[src/rtl/store_queue_pkg.sv]
// Shared definitions for the M-stage store queue: default depth and entry layout.
// An entry keeps only the word address; byte lanes are carried by byteen.
package store_queue_pkg;

    localparam int SQ_DEPTH = 4;
    localparam int ADDR_W   = 30;
    localparam int BE_W     = 4;
    localparam int DATA_W   = 32;

    typedef struct packed {
        logic [ADDR_W-1:0] addr;
        logic [BE_W-1:0]   byteen;
        logic [DATA_W-1:0] wdata;
    } sq_entry_t;

    // Rebuild a word-aligned byte address from a stored word address.
    function automatic logic [31:0] word_to_byte_addr(input logic [ADDR_W-1:0] waddr);
        return {waddr, 2'b00};
    endfunction

endpackage

[src/rtl/store_queue_ptr_ctrl.sv]
// Read/write pointers and occupancy count for the store queue.
// push/pop are requests; they are gated internally by full/empty.
module sq_ptr_ctrl
    import store_queue_pkg::*;
#(
    parameter  int DEPTH = SQ_DEPTH,
    localparam int PTR_W = $clog2(DEPTH),
    localparam int CNT_W = PTR_W + 1
) (
    input  logic             clk,
    input  logic             reset_n,
    input  logic             push_i,
    input  logic             pop_i,
    output logic [PTR_W-1:0] rd_ptr_o,
    output logic [PTR_W-1:0] wr_ptr_o,
    output logic [CNT_W-1:0] count_o,
    output logic             full_o,
    output logic             empty_o
);

    logic [PTR_W-1:0] rd_ptr_q, rd_ptr_d;
    logic [PTR_W-1:0] wr_ptr_q, wr_ptr_d;
    logic [CNT_W-1:0] count_q, count_d;
    logic             push_ok;
    logic             pop_ok;

    assign full_o  = (count_q == CNT_W'(DEPTH));
    assign empty_o = (count_q == '0);

    // Full refuses a push even when a pop frees a slot in the same cycle.
    assign push_ok = push_i && !full_o;
    assign pop_ok  = pop_i && !empty_o;

    always_comb begin
        rd_ptr_d = rd_ptr_q;
        wr_ptr_d = wr_ptr_q;
        count_d  = count_q;
        if (push_ok) begin
            wr_ptr_d = wr_ptr_q + PTR_W'(1);
        end
        if (pop_ok) begin
            rd_ptr_d = rd_ptr_q + PTR_W'(1);
        end
        case ({push_ok, pop_ok})
            2'b10:   count_d = count_q + CNT_W'(1);
            2'b01:   count_d = count_q - CNT_W'(1);
            default: count_d = count_q;
        endcase
    end

    always_ff @(posedge clk or negedge reset_n) begin
        if (!reset_n) begin
            rd_ptr_q <= '0;
            wr_ptr_q <= '0;
            count_q  <= '0;
        end else begin
            rd_ptr_q <= rd_ptr_d;
            wr_ptr_q <= wr_ptr_d;
            count_q  <= count_d;
        end
    end

    assign rd_ptr_o = rd_ptr_q;
    assign wr_ptr_o = wr_ptr_q;
    assign count_o  = count_q;

endmodule

[src/rtl/store_queue.sv]
// In-order store buffer between M-stage store formatting and the data-memory port.
// Handshake: a transfer happens on a rising edge where valid && ready; payload holds while valid && !ready.
module store_queue
    import store_queue_pkg::*;
#(
    parameter  int DEPTH = SQ_DEPTH,
    localparam int PTR_W = $clog2(DEPTH),
    localparam int CNT_W = PTR_W + 1
) (
    input  logic             clk,
    input  logic             reset_n,
    input  logic             st_valid,
    input  logic [31:0]      st_addr,
    input  logic [3:0]       st_byteen,
    input  logic [31:0]      st_wdata,
    output logic             st_ready,
    input  logic             ld_check,
    input  logic [31:0]      ld_addr,
    output logic             ld_hazard,
    output logic             m_valid,
    output logic [31:0]      m_addr,
    output logic [3:0]       m_byteen,
    output logic [31:0]      m_wdata,
    input  logic             m_ready,
    output logic [CNT_W-1:0] sq_count,
    output logic             sq_empty
);

    sq_entry_t        entries_q [DEPTH];
    sq_entry_t        entries_d [DEPTH];
    sq_entry_t        head;
    sq_entry_t        new_entry;
    logic [PTR_W-1:0] rd_ptr;
    logic [PTR_W-1:0] wr_ptr;
    logic [CNT_W-1:0] count;
    logic             full;
    logic             empty;
    logic             push_req;
    logic             enq;
    logic [DEPTH-1:0] slot_valid;
    logic             addr_hit;
    logic             unused_addr_lsbs;

    // Zero-byteen stores are accepted on the handshake but never occupy a slot.
    assign push_req = st_valid && (st_byteen != '0);
    assign enq      = push_req && !full;

    sq_ptr_ctrl #(.DEPTH(DEPTH)) u_ptr_ctrl (
        .clk      (clk),
        .reset_n  (reset_n),
        .push_i   (push_req),
        .pop_i    (m_ready),
        .rd_ptr_o (rd_ptr),
        .wr_ptr_o (wr_ptr),
        .count_o  (count),
        .full_o   (full),
        .empty_o  (empty)
    );

    assign new_entry = '{addr: st_addr[31:2], byteen: st_byteen, wdata: st_wdata};

    always_comb begin
        for (int i = 0; i < DEPTH; i++) begin
            entries_d[i] = entries_q[i];
        end
        if (enq) begin
            entries_d[wr_ptr] = new_entry;
        end
    end

    always_ff @(posedge clk or negedge reset_n) begin
        if (!reset_n) begin
            for (int i = 0; i < DEPTH; i++) begin
                entries_q[i] <= '0;
            end
        end else begin
            for (int i = 0; i < DEPTH; i++) begin
                entries_q[i] <= entries_d[i];
            end
        end
    end

    // A slot is live when its distance from the head (mod DEPTH) is below count.
    always_comb begin
        slot_valid = '0;
        addr_hit   = 1'b0;
        for (int i = 0; i < DEPTH; i++) begin
            slot_valid[i] = ({1'b0, PTR_W'(i) - rd_ptr} < count);
            if (slot_valid[i] && (entries_q[i].addr == ld_addr[31:2])) begin
                addr_hit = 1'b1;
            end
        end
    end

    assign ld_hazard = ld_check && addr_hit;

    assign head     = entries_q[rd_ptr];
    assign m_valid  = !empty;
    assign m_addr   = word_to_byte_addr(head.addr);
    assign m_byteen = head.byteen;
    assign m_wdata  = head.wdata;

    assign st_ready = !full;
    assign sq_count = count;
    assign sq_empty = empty;

    assign unused_addr_lsbs = ^{st_addr[1:0], ld_addr[1:0]};

endmodule

[config.mk]
export PLATFORM = asap7
export DESIGN_NAME = store_queue
export DESIGN_NICKNAME = d
export VERILOG_FILES = /design/src/rtl/store_queue_pkg.sv /design/src/rtl/store_queue_ptr_ctrl.sv /design/src/rtl/store_queue.sv
export SDC_FILE = /design/constraint.sdc
export NUM_CORES = 1
export LEC_CHECK = 0
export BUFFER_PORTS_ARGS = -buffer_cell BUFx3_ASAP7_75t_R
export CELL_PAD_IN_SITES_DETAIL_PLACEMENT = 1
export CELL_PAD_IN_SITES_GLOBAL_PLACEMENT = 1
export CORE_MARGIN = 2.5
export CORE_UTILIZATION = 49
export CORNER = BC
export DETAILED_ROUTE_END_ITERATION = 10
export PLACE_DENSITY = 0.89
export SLEW_MARGIN = 10
export SYNTH_ARGS = -nofsm -noshare
export SYNTH_HDL_FRONTEND = slang
export SYNTH_HIERARCHICAL = 1
export SYNTH_MINIMUM_KEEP_SIZE = 0
export SYNTH_SLANG_ARGS = --single-unit
[constraint.sdc]
# times in ps, capacitances in fF
create_clock -name clk -period 290 [get_ports clk]
set_clock_uncertainty 15 [all_clocks]
set_input_delay 29 -clock clk [delete_from_list [all_inputs] [get_ports clk]]
set_output_delay 29 -clock clk [all_outputs]
set_load 0.5 [all_outputs]
==> results of run 1 <==
-- final cells by class --
type	count	area (um^2)	share of cell area, %
multi-input cells	1072	110	37.2
repair inverters	3	0.306	0.104
repair buffers	611	55.3	18.7
tie cells	273	11.9	4.05
clock buffers	24	6.21	2.10
well taps	156	4.55	1.54
clock inverters	4	0.350	0.119
flip-flops and latches	271	103	34.8
inverters	81	3.86	1.31
-- power by group through the flow --
stage | Combinational, mW | Sequential [mW] | Clock [mW]
global route | 6.27 | 3.21 | 1.17
floorplan | 3.86 | 3.10 | 0
detailed placement | 4.87 | 3.20 | 0
CTS | 5.38 | 3.13 | 1.12
global placement | 4.79 | 3.17 | 0
finish | 6.07 | 3.18 | 1.14
-- flip-flops by register name, summed over array words and instances (netlist names) --
name                 count
u_ptr_ctrl/wr_ptr_o      2
u_ptr_ctrl/count_o       3
entries_q              264
u_ptr_ctrl/rd_ptr_o      2
-- cells in the final DEF, fill, tap and decap left out, types with 3 or more instances in the layout --
| master | count |
|---|---|
| NAND2x1_ASAP7_75t_R | 65 |
| INVx1_ASAP7_75t_R | 71 |
| XOR2x2_ASAP7_75t_R | 107 |
| BUFx12f_ASAP7_75t_R | 24 |
| OR2x2_ASAP7_75t_R | 69 |
| AO21x2_ASAP7_75t_R | 61 |
| BUFx4_ASAP7_75t_R | 4 |
| BUFx3_ASAP7_75t_R | 222 |
| AND3x4_ASAP7_75t_R | 5 |
| OAI21x1_ASAP7_75t_R | 67 |
| NAND2x2_ASAP7_75t_R | 8 |
| AO21x1_ASAP7_75t_R | 275 |
| INVx3_ASAP7_75t_R | 3 |
| BUFx6f_ASAP7_75t_R | 27 |
| DFFASRHQNx1_ASAP7_75t_R | 271 |
| INVx4_ASAP7_75t_R | 4 |
| BUFx16f_ASAP7_75t_R | 16 |
| NOR2x1_ASAP7_75t_R | 265 |
| OA211x2_ASAP7_75t_R | 73 |
| BUFx2_ASAP7_75t_R | 325 |
| BUFx12_ASAP7_75t_R | 3 |
| BUFx4f_ASAP7_75t_R | 8 |
| XNOR2x2_ASAP7_75t_R | 4 |
| AND2x2_ASAP7_75t_R | 6 |
| TIEHIx1_ASAP7_75t_R | 271 |
| AND4x1_ASAP7_75t_R | 31 |
| OR3x1_ASAP7_75t_R | 7 |
| AND3x1_ASAP7_75t_R | 3 |
| BUFx8_ASAP7_75t_R | 5 |
| INVx2_ASAP7_75t_R | 6 |
| AND3x2_ASAP7_75t_R | 3 |
-- worst paths after layout --
check	to	slack (ps)	depth (start not counted)
max	ld_hazard	-17	8
min	entries_q[185]	1	5
max reg2reg	entries_q[6]	-2	10
min reg2reg	u_ptr_ctrl/wr_ptr_o[1]	36	2
max in group asynchronous	entries_q[85]	174	5
min in group asynchronous	entries_q[215]	11	5
-- logic make-up (layout without fill, tap and decap cells) --
logic type / after synthesis / after routing
AND/OR/NAND/NOR: 466 / 468
other: 3 / 273
buffers and inverters: 188 / 723
adder cells (fa/ha/maj): 2 / 2
XOR/XNOR: 113 / 113
AO/OA/AOI/OAI: 489 / 489
flip-flops: 271 / 271
-- metrics by stage --
stage	area, um^2	util, %	std cells	hold WS [ps]
6_report	295	65.5	2495	1.19
5_1_grt	295	65.5	2495	0.934
4_1_cts	286	63.4	2452	0.206
3_5_place_dp	253	56.1	2074	21.5
3_3_place_gp	253	56.1	2074	25.7
2_1_floorplan	238	-	1802	-2.90
-- routing by layer --
metal / up-vias / wire [um] / GRT usage, %
M6: 0 / 0 / 0
M7: - / 0 / 0
M4: 221 / 1140 / 3.27
M2: 10700 / 2300 / 25.0
M5: 0 / 307 / 3.06
M3: 1781 / 4070 / 25.8
M1: 6405 / - / -
-- what timing repair did --
action | CTS | global route
hold endpoints to repair | 319 | 10
gates cloned | 4 | 26
resized for setup | 28 | 105
pin swaps | 10 | 44
hold buffers | 318 | 5
setup buffers | 28 | 14
endpoints found under the setup margin | 67 | 72
-- critical path: cells and delay by family, from the launching register on --
kind,cells,cell delay [ps]
AND/OR/NAND/NOR,2,48
flip-flops,1,46
buffers and inverters,3,41
AO/OA/AOI/OAI,2,41
adder cells (fa/ha/maj),1,17
==> flow_metrics.tcl, run 1 <==
set metrics [dict create \
    run_status "complete, but fails checks" \
    failed_checks "setup timing" \
    die_area_um2 700 \
    syn-cell-area_um2 226 \
    min-delay-start "st_addr[19]" \
    worst-path-max-fanout 5 \
    gp_congestion 0.596 \
    fmaxAchievable_mhz 3260 \
    max_stage_delay_ps 46 \
    power.density_mw_per_mm2 35200 \
    power.net_switching_mw 3.92 \
    cts_tree "built" \
    hold_path_class "in -> reg" \
    cts_made_buffers 16 \
    largest_net_degree_at_the_start_of_global_routing 56 \
    netlist_top_cells_area "DFFASRHQNx1_ASAP7_75t_R, AO21x1_ASAP7_75t_R, NOR2x1_ASAP7_75t_R, XOR2x2_ASAP7_75t_R, OA211x2_ASAP7_75t_R" \
    vias_per_cell 7.68 \
    critical_path.slowest_cell "DFFASRHQNx1_ASAP7_75t_R" \
    r2r-start "u_ptr_ctrl/count_o[1]" \
    dp_worst_setup_slack_ps 26.5 \
    antenna_violating_nets_post_route 0 \
    fin_ws_ps -16.6 \
    finalHoldViolCount 0 \
    cp_capture_type "output port" \
    synth_common_cells "AO21x1_ASAP7_75t_R, DFFASRHQNx1_ASAP7_75t_R, NOR2x1_ASAP7_75t_R" \
    cp_common_cell "BUFx3_ASAP7_75t_R" \
    library_cell_with_the_largest_summed_area_after_synthesis "DFFASRHQNx1_ASAP7_75t_R" \
    design.final.nets 2434 \
    remaining_max_slew_budget_at_the_tightest_pin_pct 33.7 \
    global_route.overflow_total 0 \
    antenna_diode_count 0 \
    core-area_um2 450 \
    clock_power_share_pct 10.9 \
    via_count_of_the_first_global_routing_pass 17500 \
    critPathArrivalTime_ps 263 \
    syn_inst_count 1532 \
    setup_viol 47 \
    cellLeakagePower_nw 158 \
    area_growth_syn_to_layout_pct 30.7 \
    synth-main-ff-cell "DFFASRHQNx1_ASAP7_75t_R" \
    initial_core_util_pct 50.1 \
    die_width_um 26.5 \
    synthDominantCellAreaShare_pct 45.5 \
    grt_pass1_wl_um 10500 \
    yosys_register_bits 271 \
    worst_slew_pin_slew_ps 212 \
    postSynth.asyncResetShare_pct 100 \
    switching_share_pct 37.7 \
    synth_xor_area_share_pct 8.04 \
    initialDrtViolationCount 403 \
    detailed_place_hpwl_um 4280 \
    fillers 3319 \
    final_clock_period_utilization_by_the_worst_path_pct 106 \
    synth_adder_area_share_pct 0.116 \
    intPower_mw 6.47 \
    dr_total_vias 19200 \
    cap_viol_max_count 0 \
    buffer_ports.inserted 173 \
    critical_path.startpoint "u_ptr_ctrl/count_o[0]" \
    floorplan.rows 78 \
    avgSynthCellArea_um2 0.147 \
    rsz0062_at_grt "yes" \
    cts_max_level 1 \
    numClockSinks 271 \
    clockRootBuffer "BUFx8_ASAP7_75t_R" \
    timing.critical_path.cells "BUFx3 > INVx4 > AND2x4 > MAJx2 > OA211x2 > AND5x2 > OA31x2 > BUFx3" \
    simple_gate_share_of_the_synthesized_area_pct 18.4 \
    synth_cell_type_count 38 \
    detail_route.first_pass.iterations 4 \
    total_power_mw 10.4 \
    avgRoutedWirePerCell_um 3.13 \
    compound_gate_portion_of_the_synthesized_area_pct 21.5 \
    seq_power_share_pct 30.6 \
    drt_wirelength_um 7820 \
    finalWorstPathRequiredPeriod_ps 307 \
    final_layout_size_suffix_gt1_share_pct 42.7 \
    grt_use_total_pct 11.8 \
    cts_clock_pin_slew_for_the_worst_setup_and_hold_paths_ps 16 \
    synth_sequential_area_ratio_pct 45.5 \
    vdd_ir_drop_max_uv 12600 \
    clk_latency_ps 66 \
    timing_worst_setup_path_type "reg -> out" \
    dominant_combinational_cell_family_by_area_after_synthesis "compound AO/OA/AOI/OAI gates" \
    post-route-drc-count 0 \
    p_comb_share_pct 58.4 \
    yosysMostFrequentCell "AO21x1_ASAP7_75t_R" \
    top_level_ports 180 \
    cts_buffer_depth 3 \
    worst_setup_path_start_kind "flip-flop" \
    floorplan.die.height_um 26.5 \
    max_slew_violation_count 0 \
    critical_path_required_ps 246 \
    fin_tns_setup_ps -160 \
    yosys_warnings 33 \
]
No activity file was read; power rests on OpenSTA's default activity.
==> inputs of run 2 (changes only) <==
Settings changed: REMOVE_ABC_BUFFERS set to 1.
==> flow_metrics.tcl, run 2 (synthesis results as in run 1) <==
set metrics [dict create \
    critical_path_required_ps 246 \
    power.density_mw_per_mm2 34700 \
    power.net_switching_mw 3.81 \
    numClockSinks 271 \
    vdd_ir_drop_max_uv 12100 \
    remaining_max_slew_budget_at_the_tightest_pin_pct 47.8 \
    finalWorstPathRequiredPeriod_ps 306 \
    cp_capture_type "output port" \
    setup_viol 56 \
    initial_core_util_pct 50.1 \
    initialDrtViolationCount 474 \
    worst-path-max-fanout 3 \
    register_with_the_highest_flop_count "entries_q" \
    final_clock_period_utilization_by_the_worst_path_pct 106 \
    cp-endpoint "ld_hazard" \
    vias_per_cell 7.50 \
    global_route.overflow_total 0 \
    cts_tree "built" \
    detail_route.first_pass.iterations 4 \
    top_level_ports 180 \
    final_area_um2 294 \
    worst_slew_pin_slew_ps 167 \
    p_comb_share_pct 58.4 \
    post-place-cells 2076 \
    seq_power_share_pct 30.9 \
    detailed_place_hpwl_um 4120 \
    fmaxAchievable_mhz 3270 \
    finish.cell_count_without_fillers 2506 \
    run_status "complete, but fails checks" \
    design.final.nets 2445 \
    critical_path.startpoint "entries_q[123]" \
    dr_total_vias 18800 \
    avgRoutedWirePerCell_um 3.03 \
    final_layout_size_suffix_gt1_share_pct 42.7 \
    finalHoldViolCount 0 \
    floorplan.die.height_um 26.5 \
    grt_use_total_pct 11.5 \
    drt_wirelength_um 7580 \
    ff2ff_setup_slack_ps 9 \
    intPower_mw 6.40 \
    clock_power_share_pct 10.7 \
    largest_net_degree_at_the_start_of_global_routing 57 \
    post-route-drc-count 0 \
    worstRegToRegCells 10 \
    cts_buffer_depth 3 \
    worst_r2r_endpoint "entries_q[152]" \
    antenna_violating_nets_post_route 0 \
    core-area_um2 450 \
    cts_clock_pin_slew_for_the_worst_setup_and_hold_paths_ps 20 \
    worst_setup_path_start_kind "flip-flop" \
    largest_register_ff_count 264 \
    cts_max_level 1 \
    hold_path_class "in -> reg" \
    failed_checks "setup timing" \
    layout_common_cells "BUFx2_ASAP7_75t_R, AO21x1_ASAP7_75t_R, DFFASRHQNx1_ASAP7_75t_R, TIEHIx1_ASAP7_75t_R, NOR2x1_ASAP7_75t_R" \
    clk_latency_ps 66 \
    grt_pass1_wl_um 10300 \
    commonest_non_fill_non_tap_cell_in_the_layout "BUFx2_ASAP7_75t_R" \
    rsz0062_at_grt "yes" \
    switching_share_pct 37.3 \
    die_area_um2 700 \
    detailed_place.area_um2 253 \
    die_width_um 26.5 \
    timing_worst_setup_path_type "reg -> out" \
    cellLeakagePower_nw 157 \
    gp_congestion 0.557 \
    max_slew_violation_count 0 \
    cts_made_buffers 16 \
    r2r-start "u_ptr_ctrl/count_o[1]" \
    area_growth_syn_to_layout_pct 30.3 \
    clockRootBuffer "BUFx8_ASAP7_75t_R" \
    floorplan.rows 78 \
    fin_ws_ps -16.1 \
    cap_viol_max_count 0 \
    critPathArrivalTime_ps 262 \
    via_count_of_the_first_global_routing_pass 17200 \
    buffer_ports.inserted 173 \
    antenna_diode_count 0 \
]
run 2: cell count changes in the layout (fill, tap and decap cells not counted), sizes merged:
| cell | change |
|---|---|
| AND3 | -2 |
| INV | -2 |
| BUF | +15 |
run 2: worst max-delay path, stage by stage (launching register included):
cell,delay (ps)
DFFASRHQNx1_ASAP7_75t_R,55
XOR2x2_ASAP7_75t_R,29
AND4x1_ASAP7_75t_R,24
AND4x1_ASAP7_75t_R,27
AO32x1_ASAP7_75t_R,22
OA31x2_ASAP7_75t_R,22
BUFx3_ASAP7_75t_R,13
run 2: area by class of cell:
type | instances | area (um^2)
clock buffer | 24 | 5.89
fill | 3358 | 156
timing repair inverter | 1 | 0.0583
sequential | 271 | 103
tie | 273 | 11.9
timing repair buffer | 626 | 55.5
tap | 156 | 4.55
clock inverter | 4 | 0.365
inverter | 81 | 3.86
multi-input combinational | 1070 | 109
run 2: worst min-delay path by stage:
stage                     start        endpoint  depth (start not counted)
finish              st_addr[12]  entries_q[178]                          5
global route         st_addr[7]   entries_q[41]                          5
CTS                 st_addr[24]   entries_q[58]                          5
global placement        reset_n  entries_q[154]                          1
floorplan               reset_n    entries_q[0]                          0
detailed placement      reset_n  entries_q[154]                          1
run 2: routing by layer:
layer  track usage, %  wire length, um
M2               24.1             2260
M4               3.03             1020
M5               2.98              313
M6                  0                0
M7                  0                0
M3               25.4             3990
run 2: repair_timing:
| item | in CTS | in global routing |
|---|---|---|
| cloned | 6 | 13 |
| pin swaps | 6 | 29 |
| endpoints found under the setup margin | 64 | 67 |
| hold endpoints to repair | 323 | 9 |
| hold buffers | 325 | 3 |
| setup buffers | 25 | 34 |
| resized for setup | 40 | 55 |
run 2: metrics by stage:
| step | TNS (ps) | setup WS [ps] | power, mW | utilization [%] | hold slack [ps] |
|---|---|---|---|---|---|
| 2_1_floorplan | -114971 | -869 | 6.99 | - | -2.90 |
| 3_3_place_gp | 0 | 28.8 | 7.93 | 56.2 | 27.5 |
| 3_5_place_dp | 0 | 30.0 | 8.03 | 56.2 | 26.4 |
| 4_1_cts | -30.5 | -17.2 | 9.64 | 63.8 | 0.342 |
| 5_1_grt | -725 | -19.5 | 10.5 | 65.3 | 0.986 |
| 6_report | -385 | -16.1 | 10.2 | 65.3 | 2.49 |
run 2: power by group through the flow:
stage	clock, mW	sequential (mW)	combinational (mW)
finish	1.09	3.16	5.96
global route	1.13	3.19	6.16
CTS	1.08	3.14	5.42
detailed placement	0	3.18	4.85
global placement	0	3.16	4.78
floorplan	0	3.09	3.90
==> inputs of run 3 (changes only) <==
Settings changed: CTS_CLUSTER_DIAMETER set to 25, SYNTH_HIERARCHICAL 1 to not set, SYNTH_MINIMUM_KEEP_SIZE 0 to not set.
==> flow_metrics.tcl, run 3 <==
set metrics [dict create \
    run_status "complete, but fails checks" \
    failed_checks "setup timing" \
    initialDrtViolationCount 487 \
    worst-path-max-fanout 33 \
    library_cell_with_the_largest_summed_area_after_synthesis "DFFASRHQNx1_ASAP7_75t_R" \
    final_layout_size_suffix_gt1_share_pct 39.0 \
    final_area_um2 291 \
    synth-main-ff-cell "DFFASRHQNx1_ASAP7_75t_R" \
    setup_viol 56 \
    timing_worst_setup_path_type "reg -> out" \
    detail_route.first_pass.iterations 6 \
    post-route-drc-count 0 \
    grt_pass1_wl_um 9850 \
    largest_net_degree_at_the_start_of_global_routing 67 \
    dr_total_vias 18500 \
    antenna_diode_count 0 \
    commonest_non_fill_non_tap_cell_in_the_layout "NOR2x1_ASAP7_75t_R" \
    fillers 3370 \
    gp_congestion 0.571 \
    cts_made_buffers 16 \
    syn-cell-area_um2 227 \
    detailed_place.area_um2 253 \
    synth_common_cells "NOR2x1_ASAP7_75t_R, AO21x1_ASAP7_75t_R, DFFASRHQNx1_ASAP7_75t_R" \
    synth_cell_type_count 35 \
    clockRootBuffer "BUFx8_ASAP7_75t_R" \
    cts_max_level 1 \
    final_clock_period_utilization_by_the_worst_path_pct 107 \
    design.final.nets 2450 \
    die_area_um2 704 \
    avgRoutedWirePerCell_um 2.86 \
    drt_wirelength_um 7180 \
    finalWorstPathRequiredPeriod_ps 310 \
    vdd_ir_drop_max_uv 15700 \
    critPathArrivalTime_ps 266 \
    worst_slew_pin_slew_ps 132 \
    initial_core_util_pct 50.3 \
    area_growth_syn_to_layout_pct 28.2 \
    cts_tree "built" \
    cts_buffer_depth 3 \
    yosysMostFrequentCell "NOR2x1_ASAP7_75t_R" \
    cp_capture_type "output port" \
    post-place-cells 2124 \
    vias_per_cell 7.36 \
    global_route.overflow_total 0 \
    synthDominantCellAreaShare_pct 45.3 \
    numClockSinks 271 \
    power.density_mw_per_mm2 35100 \
    register_with_the_highest_flop_count "entries_q" \
    rsz0062_at_grt "yes" \
    finalHoldViolCount 0 \
    worst_setup_path_start_kind "flip-flop" \
    antenna_violating_nets_post_route 0 \
    via_count_of_the_first_global_routing_pass 17100 \
    critical_path_required_ps 246 \
    cellLeakagePower_nw 151 \
    cts_clock_pin_slew_for_the_worst_setup_and_hold_paths_ps 19 \
    hold_path_class "in -> reg" \
    netlist_top_cells_area "DFFASRHQNx1_ASAP7_75t_R, NOR2x1_ASAP7_75t_R, AO21x1_ASAP7_75t_R, XOR2x2_ASAP7_75t_R, OA211x2_ASAP7_75t_R" \
    syn_inst_count 1584 \
    buffer_ports.inserted 173 \
    clk_latency_ps 67 \
    detailed_place_hpwl_um 4060 \
    top_level_ports 180 \
    die_width_um 26.5 \
    cap_viol_max_count 0 \
    avgSynthCellArea_um2 0.143 \
    floorplan.die.height_um 26.5 \
    yosys_register_bits 271 \
    layout_common_cells "NOR2x1_ASAP7_75t_R, AO21x1_ASAP7_75t_R, BUFx2_ASAP7_75t_R" \
    finish.cell_count_without_fillers 2510 \
    max_slew_violation_count 0 \
    core-area_um2 451 \
    yosys_warnings 1 \
    grt_use_total_pct 10.8 \
    fmaxAchievable_mhz 3230 \
    multi_input_comb_area_um2 108 \
    floorplan.rows 78 \
    sequential_cell_area_um2 103 \
    postSynth.asyncResetShare_pct 100 \
    remaining_max_slew_budget_at_the_tightest_pin_pct 58.8 \
    fin_ws_ps -19.5 \
    largest_register_ff_count 264 \
    synth_sequential_area_ratio_pct 45.3 \
]
[run 3: final timing paths]
kind,cells after the start,to,startpoint,slack [ps]
worst min-delay path,5,entries_q[9],st_wdata[9],2
worst min register to register,2,entries_q[224],entries_q[224],38
worst max-delay path,5,m_wdata[2],u_ptr_ctrl.rd_ptr_o[0],-20
max in group asynchronous,6,entries_q[213],reset_n,167
worst max register to register,7,entries_q[209],u_ptr_ctrl.count_o[1],23
min in group asynchronous,5,entries_q[172],reset_n,8
[run 3: repair_timing]
| action | in CTS | in global routing |
|---|---|---|
| setup buffers | 6 | 14 |
| pin swaps | 4 | 27 |
| hold buffers | 320 | 3 |
| setup endpoints to repair | 67 | 49 |
| endpoints found under the hold margin | 429 | 4 |
| resized for setup | 9 | 74 |
| gates cloned | 0 | 16 |
[run 3: stage by stage]
step	power (mW)	util (%)	hold slack [ps]	TNS, ps	setup slack (ps)
CTS	9.60	62.8	0.0303	-15.1	-15.1
detailed placement	8.18	56.1	21.7	0	34.1
floorplan	6.95	-	-2.90	-96843	-592
finish	10.2	64.5	1.68	-361	-19.5
global placement	8.08	56.1	21.8	0	36.9
global route	10.5	64.5	0.278	-558	-22.5
[run 3: layout make-up]
| class | instances | share of cell area [%] |
|---|---|---|
| sequential | 271 | 35.3 |
| clock inverter | 7 | 0.195 |
| timing repair buffer | 584 | 17.8 |
| clock buffer | 20 | 1.92 |
| inverter | 140 | 2.12 |
| tap | 156 | 1.56 |
| tie | 273 | 4.10 |
| multi-input combinational | 1059 | 37.0 |
[run 3: worst max-delay path: stages, from the launching register on]
cell and delay, ps:
DFFASRHQNx1_ASAP7_75t_R 44, BUFx6f_ASAP7_75t_R 19, BUFx24_ASAP7_75t_R 21, OA211x2_ASAP7_75t_R 45, AO21x1_ASAP7_75t_R 17, BUFx3_ASAP7_75t_R 13
[run 3: logic make-up (layout without fill, tap and decap cells)]
| logic type | count (synthesis) | after routing | synth area share [%] |
|---|---|---|---|
| compound gates | 483 | 483 | 20.3 |
| buf+inv | 252 | 751 | 8.05 |
| fa+ha+maj | 2 | 2 | 0.116 |
| simple gates | 455 | 455 | 17.9 |
| xor+xnor | 119 | 119 | 8.41 |
| flops | 271 | 271 | 45.3 |
| other cells | 2 | 273 | 0.0385 |
[run 3: per-layer routing]
metal	wire length, um	vias up	GRT usage (%)
M3	3820	1465	24.3
M6	0	0	0
M7	0	-	0
M5	207	0	2.09
M2	2240	10500	23.0
M4	908	149	2.83
M1	-	6405	-
[run 3: report_power, final]
part	total, mW	internal, mW	switching, mW
sequential	3.22	2.43	0.792
clock	1.09	0.555	0.533
combinational	5.89	3.42	2.47
total	10.2	6.40	3.80
